--- config.mk ---
export PLATFORM = asap7
export DESIGN_NAME = sevenseg_scanner
export DESIGN_NICKNAME = d
export VERILOG_FILES = /design/src/rtl/sevenseg_scanner.sv
export SDC_FILE = /design/constraint.sdc
export NUM_CORES = 1
export LEC_CHECK = 0
export ABC_CLOCK_PERIOD_IN_PS = 943
export BUFFER_PORTS_ARGS = -buffer_cell BUFx2_ASAP7_75t_R
export CORE_ASPECT_RATIO = 1.4
export CORE_UTILIZATION = 45
export CORNER = WC
export DETAILED_ROUTE_END_ITERATION = 8
export PLACE_DENSITY = 0.72
export SYNTH_ARGS = -nofsm -noshare
export SYNTH_HDL_FRONTEND = slang
export SYNTH_SLANG_ARGS = --single-unit
export TNS_END_PERCENT = 5
--- constraint.sdc ---
# times in ps, capacitances in fF
create_clock -name clk -period 943 [get_ports clk]
set_clock_uncertainty 20 [all_clocks]
set_input_delay 47.15 -clock clk [delete_from_list [all_inputs] [get_ports clk]]
set_output_delay 47.15 -clock clk [all_outputs]
set_load 0.5 [all_outputs]
--- src/rtl/sevenseg_scanner.sv ---
// sevenseg_scanner: time-multiplexed driver for an N-digit common-anode
// seven-segment display. It advances one digit per scan_en pulse and adds
// hex/decimal encoding, decimal points, per-digit enables, leading-zero
// blanking, masked blinking and anti-ghosting dead time.
module sevenseg_scanner #(
    parameter int unsigned NUM_DIGITS   = 8,
    parameter int unsigned BLANK_CYCLES = 2,
    parameter int unsigned BLINK_DIV    = 2048
) (
    input  logic                      clk,
    input  logic                      rst,
    input  logic                      scan_en,
    input  logic [4*NUM_DIGITS-1:0]   digits,
    input  logic [NUM_DIGITS-1:0]     dp_in,
    input  logic [NUM_DIGITS-1:0]     digit_en,
    input  logic [NUM_DIGITS-1:0]     blink_mask,
    input  logic                      hex_mode,
    input  logic                      lz_blank,
    output logic [NUM_DIGITS-1:0]     an,
    output logic [6:0]                seg,
    output logic                      dp
);

    localparam int unsigned IDX_W   = (NUM_DIGITS > 1) ? $clog2(NUM_DIGITS) : 1;
    localparam int unsigned BLANK_W = (BLANK_CYCLES > 0) ? $clog2(BLANK_CYCLES + 1) : 1;
    localparam int unsigned BLINK_W = (BLINK_DIV > 1) ? $clog2(BLINK_DIV) : 1;

    localparam logic [IDX_W-1:0]   IDX_LAST  = IDX_W'(NUM_DIGITS - 1);
    localparam logic [BLANK_W-1:0] BLANK_MAX = BLANK_W'(BLANK_CYCLES);
    localparam logic [BLINK_W-1:0] BLINK_TOP = BLINK_W'(BLINK_DIV - 1);
    localparam logic [6:0]         SEG_OFF   = 7'h7F;

    logic [IDX_W-1:0]      idx_q,         idx_d;
    logic [BLANK_W-1:0]    blank_cnt_q,   blank_cnt_d;
    logic [BLINK_W-1:0]    blink_cnt_q,   blink_cnt_d;
    logic                  blink_phase_q, blink_phase_d;
    logic [NUM_DIGITS-1:0] an_q,          an_d;
    logic [6:0]            seg_q,         seg_d;
    logic                  dp_q,          dp_d;

    logic [3:0]            nib [NUM_DIGITS];
    logic [NUM_DIGITS-1:0] upper_zero;
    logic                  zero_acc;
    logic [3:0]            cur_nib;
    logic                  lz_hit;
    logic                  dark;

    // Active-low a..g pattern for one nibble; 10..15 blank unless hex_mode.
    function automatic logic [6:0] encode(input logic [3:0] v, input logic hex);
        logic [6:0] s;
        s = SEG_OFF;
        case (v)
            4'h0: s = 7'b0000001;
            4'h1: s = 7'b1001111;
            4'h2: s = 7'b0010010;
            4'h3: s = 7'b0000110;
            4'h4: s = 7'b1001100;
            4'h5: s = 7'b0100100;
            4'h6: s = 7'b0100000;
            4'h7: s = 7'b0001111;
            4'h8: s = 7'b0000000;
            4'h9: s = 7'b0000100;
            4'hA: s = hex ? 7'b0001000 : SEG_OFF;
            4'hB: s = hex ? 7'b1100000 : SEG_OFF;
            4'hC: s = hex ? 7'b0110001 : SEG_OFF;
            4'hD: s = hex ? 7'b1000010 : SEG_OFF;
            4'hE: s = hex ? 7'b0110000 : SEG_OFF;
            4'hF: s = hex ? 7'b0111000 : SEG_OFF;
            default: s = SEG_OFF;
        endcase
        return s;
    endfunction

    // Split the digit bus into nibbles and flag positions whose nibble and
    // every more-significant nibble are zero.
    always_comb begin
        zero_acc   = 1'b1;
        upper_zero = '0;
        for (int i = 0; i < int'(NUM_DIGITS); i++) begin
            nib[i] = digits[4*i +: 4];
        end
        for (int i = int'(NUM_DIGITS) - 1; i >= 0; i--) begin
            zero_acc      = zero_acc & (nib[i] == 4'h0);
            upper_zero[i] = zero_acc;
        end
    end

    // Scan index, dead-time and blink bookkeeping.
    always_comb begin
        idx_d         = idx_q;
        blank_cnt_d   = blank_cnt_q;
        blink_cnt_d   = blink_cnt_q;
        blink_phase_d = blink_phase_q;
        if (scan_en) begin
            idx_d       = (idx_q == IDX_LAST) ? '0 : idx_q + IDX_W'(1);
            blank_cnt_d = BLANK_MAX;
            if (blink_cnt_q == BLINK_TOP) begin
                blink_cnt_d   = '0;
                blink_phase_d = ~blink_phase_q;
            end else begin
                blink_cnt_d = blink_cnt_q + BLINK_W'(1);
            end
        end else if (blank_cnt_q != '0) begin
            blank_cnt_d = blank_cnt_q - BLANK_W'(1);
        end
    end

    // Next display drive for the digit at idx: dark or a single lit anode.
    always_comb begin
        cur_nib = nib[idx_q];
        lz_hit  = lz_blank && (idx_q != '0) && upper_zero[idx_q];
        dark    = (blank_cnt_q != '0) || !digit_en[idx_q] ||
                  (blink_phase_q && blink_mask[idx_q]) || lz_hit;
        an_d    = '1;
        seg_d   = SEG_OFF;
        dp_d    = 1'b1;
        if (!dark) begin
            an_d  = ~(NUM_DIGITS'(1) << idx_q);
            seg_d = encode(cur_nib, hex_mode);
            dp_d  = ~dp_in[idx_q];
        end
    end

    // State and output registers with synchronous reset.
    always_ff @(posedge clk) begin
        if (rst) begin
            idx_q         <= '0;
            blank_cnt_q   <= BLANK_MAX;
            blink_cnt_q   <= '0;
            blink_phase_q <= 1'b0;
            an_q          <= '1;
            seg_q         <= SEG_OFF;
            dp_q          <= 1'b1;
        end else begin
            idx_q         <= idx_d;
            blank_cnt_q   <= blank_cnt_d;
            blink_cnt_q   <= blink_cnt_d;
            blink_phase_q <= blink_phase_d;
            an_q          <= an_d;
            seg_q         <= seg_d;
            dp_q          <= dp_d;
        end
    end

    assign an  = an_q;
    assign seg = seg_q;
    assign dp  = dp_q;

endmodule
Word-level counts from Yosys, hierarchy flattened
Cells that the tools add are included.
{ "op_classes": {"addsub": 3, "order_cmp": 2, "eq_ne": 17, "shift": 1, "mux": 20, "n_bitwise": 11, "reduce_logical": 21} }
{ "op_table": {"columns": ["operator", "n"], "rows": [
  ["one-hot mux 7 bit (16 select lines)", 1],
  ["zero test 4 bit", 9],
  ["equality test 4 bit (second input constant)", 8],
  ["2-to-1 mux 7 bit", 4],
  ["equality test 4 x 3 -> 1 bit (second input constant)", 4],
  ["binary-select mux 1 bit (select 3 bit)", 4],
  ["binary-select mux 4 bit (select 3 bit)", 1],
  ["adder 11 x 1 -> 11 bit (second input constant)", 1],
  ["equality test 11 bit (second input constant)", 1],
  ["2-to-1 mux 11 bit", 1],
  ["equality test 4 x 2 -> 1 bit (second input constant)", 2],
  ["2-to-1 mux 4 bit", 2],
  ["NOT 8 bit", 1],
  ["<< shifter 1 x 3 -> 8 bit (first input constant)", 1],
  ["bitwise AND 1 bit", 7],
  ["2-to-1 mux 6 bit", 1],
  ["2-to-1 mux 5 bit", 1],
  ["equality test 4 x 1 -> 1 bit (second input constant)", 1],
  ["greater-or-equal comparator 4 bit (second input constant)", 1],
  ["< comparator 3 x 4 -> 1 bit (second input constant)", 1],
  ["2-to-1 mux 1 bit", 4],
  ["NOT 3 -> 4 bit", 1],
  ["OR reduction 2 bit", 2],
  ["adder 3 x 1 -> 3 bit (second input constant)", 1],
  ["10 further kinds", 15]
]} }
{ "word_totals": {"register_bits": 33, "inputBits": 61, "out_inout_bits": 16, "wordCells": 82} }

Longest topological paths before layout
{ "depth": {"ltp_word": 13, "depth_mapped": 10} }

Worst setup path before layout
OpenSTA, ideal clock, no wires.
{ "synth_timing": {"path_kind": "reg-to-reg", "from": "register idx_q[1]", "to": "register seg_q[1], in the netlist seg[1]", "setup_ps": 28.7, "t_arrival_ps": 461.7, "required_time_ps": 894.3, "slack_ps": 432.6, "stages_incl_launch_ff": 10, "period_less_slack_ps": 510.4, "path_cell_list": "DFFHQNx1 BUFx6f BUFx3 AND2x2 AND3x1 OR4x1 BUFx3 OR4x1 OAI21x1 AO211x2"} }
{ "synth_via": {"elab_chain_cells": 7, "word_cells_on_any_way": 36, "cone_classes": "eq/ne (15); mux (10); bitwise (1); reduce/logical (10)"} }
{ "synth_lines": {"columns": ["element", "line", "text"], "rows": [
  ["from (decl)", "33", "logic [IDX_W-1:0] idx_q, idx_d;"],
  ["from (signal assigned)", "135", "idx_q <= idx_d;"],
  ["parallel branches: the longest is 7 deep, another holds one-hot mux 7 bit (16 select lines)", null, null],
  ["to (signal assigned)", "140", "seg_q <= seg_d;"],
  ["to (decl)", "38", "logic [6:0] seg_q, seg_d;"]
]} }
Several ways; the timed one is not identified. The select of a mux whose other input is x is not followed.
A chain may end at the register's enable or synchronous reset.

Worst setup path in the final report
{ "layout_timing": {"from": "register idx_q[2]", "to": "register seg_q[3], in the netlist seg[3]"} }
The elaborated chain is that of the path after synthesis.

==> reports/qor.yml <==
status: "completed"
utilization_pct: 56.08
cts_root_buf: "BUFx2"
dp_hpwl_um: 588.1
cts_buffer_depth: 2
grt_pass1_vias: 2746
critical_path.endpoint_type: "flop"
setup_violations: 0
die_y_um: 12.36
maxCapViolations: 0
n_antenna_cell: 0
drive_gt1_share_pct: 42.98
grt_max_degree: 27
cp.required_ps: 1002
ctsHoldBuffers: 3
die_w_um: 9.401
fin_crit_ps: 685.7
r2r_cells: 7
ant_nets: 0
netlist_instances: 284
worst_slew_margin_rel_pct: 34.54
slowest_delay_ps: 175
cts_setup_buffers: 0
hp-class: "in2reg"
place_inst: 420
fillers: 428
r2r-end: "seg[3]"
first_iter_violations: 48
drv_slew: 0
critPathLaunchType: "flop"
drcViolationCount: 0
vdd_ir_drop_max_mv: 1.100
reg2reg_slack_ps: 257
syn-mean-instance-area_um2: 0.1215
wirelength_um: 710
grt_pass1_wl_um: 1138
reg2reg_from: "idx_q[2]"
min-delay-start: "hex_mode"
holdPathStages: 4
clk_pin_slew_ps: 55
cp_cell_sequence: "INVx2 > AND2x2 > AO32x1 > OR4x1 > AND2x2 > OA211x2 > OR4x1"
cts_resized: 0
finalHoldViolCount: 0
core_area_um2: 75.35
synth_cell_types: 36
power.density_mw_per_mm2: 2460
place_ws_ps: 268.3
synth_nets: 345
leakagePower_nw: 487.1
numPortBuffers: 76
ys.flop_type: "DFFHQNx1"
grt_overflow: 0
yosysSeqAreaShare_pct: 27.88
timing.final.crit_share_pct: 72.72
holdPathEnd: "seg[2]"
finalWeightedCongestion: 0.5891
layout.cells.non_filler: 432
cp.arrival_ps: 745
crit_type: "reg2reg"
tns_ps: 0
cts_sinks: 33
worst-path-max-fanout: 16
netlist_area_um2: 34.51
nets: 416
dr.pass1.iters: 4
worst_slack_ps: 257.3
synth-seq-cells: 33
insertion_delay_ps: 80
async_reset_ff_share_pct: 0
wl_per_cell_um: 1.644
max_freq_mhz: 1458
tightest_slew_ps: 209.5
io_pins: 77
die-area_um2: 116.2
power.total_w: 0.0001039
cts_made_buffers: 5
start_util_pct: 45.80
dr_total_vias: 2721
globalRouteTotalUtil_pct: 7.626
vias_per_cell: 6.299
area_delta_synth_final_pct: 22.43
htreeDepth: 2
slowest_stage: "DFFHQNx1"
ys.warnings.count: 1
row_count: 38
cts_tree: "built"
rsz0062_at_grt: "false"
==> placed cells by master, fill, tap and decap left out, types with 9 or more instances in the layout <==
| cell type | netlist | layout |
|---|---|---|
| OAI21x1 | 9 | 9 |
| OR4x1 | 17 | 17 |
| AND2x2 | 25 | 25 |
| DFFHQNx1 | 33 | 32 |
| INVx1 | 29 | 29 |
| AO21x1 | 18 | 18 |
| AND3x1 | 18 | 18 |
| BUFx2 | 5 | 87 |
| OR3x1 | 22 | 22 |
| NAND2x1 | 28 | 28 |
==> flip-flops by register name, indices dropped and copies added, names as in the netlist <==
signal         flops
an                 8
blank_cnt_q        2
blink_cnt_q       11
blink_phase_q      1
dp                 1
idx_q              3
seg                7
==> stage by stage <==
stage                     area (um^2)  hold slack [ps]
after floorplan                 34.51            39.39
final                           42.25            12.91
after detailed placement        40.28            58.79
after global placement          40.28            55.92
after CTS                       42.18           0.7339
after global routing            42.25            9.780
==> cell usage after synthesis, drive strengths merged (4+ instances only) <==
master	count	area (um^2)
INV	33	1.531
NOR3	4	0.6415
AOI211	4	0.6998
OAI21	9	1.050
NOR2	7	0.6124
AND2	25	2.187
BUF	18	2.143
OR4	17	1.735
AOI21	4	0.4666
AO211	7	1.633
AO21	19	1.677
XNOR2	4	0.6415
OR2	4	0.3499
NAND2	29	2.595
OA211	7	0.8165
AND3	18	1.575
XOR2	4	0.6415
DFFHQN	33	9.623
OR3	23	2.027
==> cell families (layout without fill, tap and decap cells) <==
group	count (synthesis)	after routing	share of synthesized area [%]
compound gates	60	60	22.14
xor+xnor	8	8	3.718
buf+inv	51	123	10.65
simple gates	132	132	35.61
flops	33	33	27.88
==> layer usage <==
metal / GRT usage [%] / wire length (um) / vias to the layer above
M7: 0 / 0 / -
M3: 17.10 / 362 / 174
M2: 13.46 / 229 / 1370
M6: 0 / 0 / 0
M5: 3.438 / 45 / 0
M4: 2.998 / 73 / 49
M1: - / - / 1128
==> area by class of cell <==
| type | count | area, um^2 | share of cell area, % |
|---|---|---|---|
| Tap cell | 76 | 2.216 | 5.245 |
| Inverter | 33 | 1.531 | 3.623 |
| Sequential cell | 33 | 9.637 | 22.81 |
| Multi-Input combinational cell | 200 | 21.21 | 50.21 |
| Clock buffer | 8 | 1.677 | 3.968 |
| Timing Repair Buffer | 82 | 5.978 | 14.15 |
==> power by group <==
part	switching (W)	internal, W	total, W
registers	0.00000109	0.0000335	0.0000347
clock network	0.0000125	0.0000291	0.0000417
logic	0.0000139	0.0000133	0.0000276
total	0.0000275	0.0000760	0.000104
==> critical path, delay by kind of cell (launching register included) <==
family | cells | cell delay, ps
simple gates | 4 | 303
flops | 1 | 175
buf+inv | 1 | 83
compound gates | 2 | 100
==> worst max path at each step <==
stage	to	startpoint	slack, ps
2_1_floorplan	seg[1]	idx_q[1]	433
3_3_place_gp	seg[3]	idx_q[2]	278
3_5_place_dp	seg[3]	idx_q[2]	268
4_1_cts	seg[3]	idx_q[2]	261
5_1_grt	seg[3]	idx_q[2]	240
6_report	seg[3]	idx_q[2]	257
Note: power is estimated with default switching activity, not from simulation.
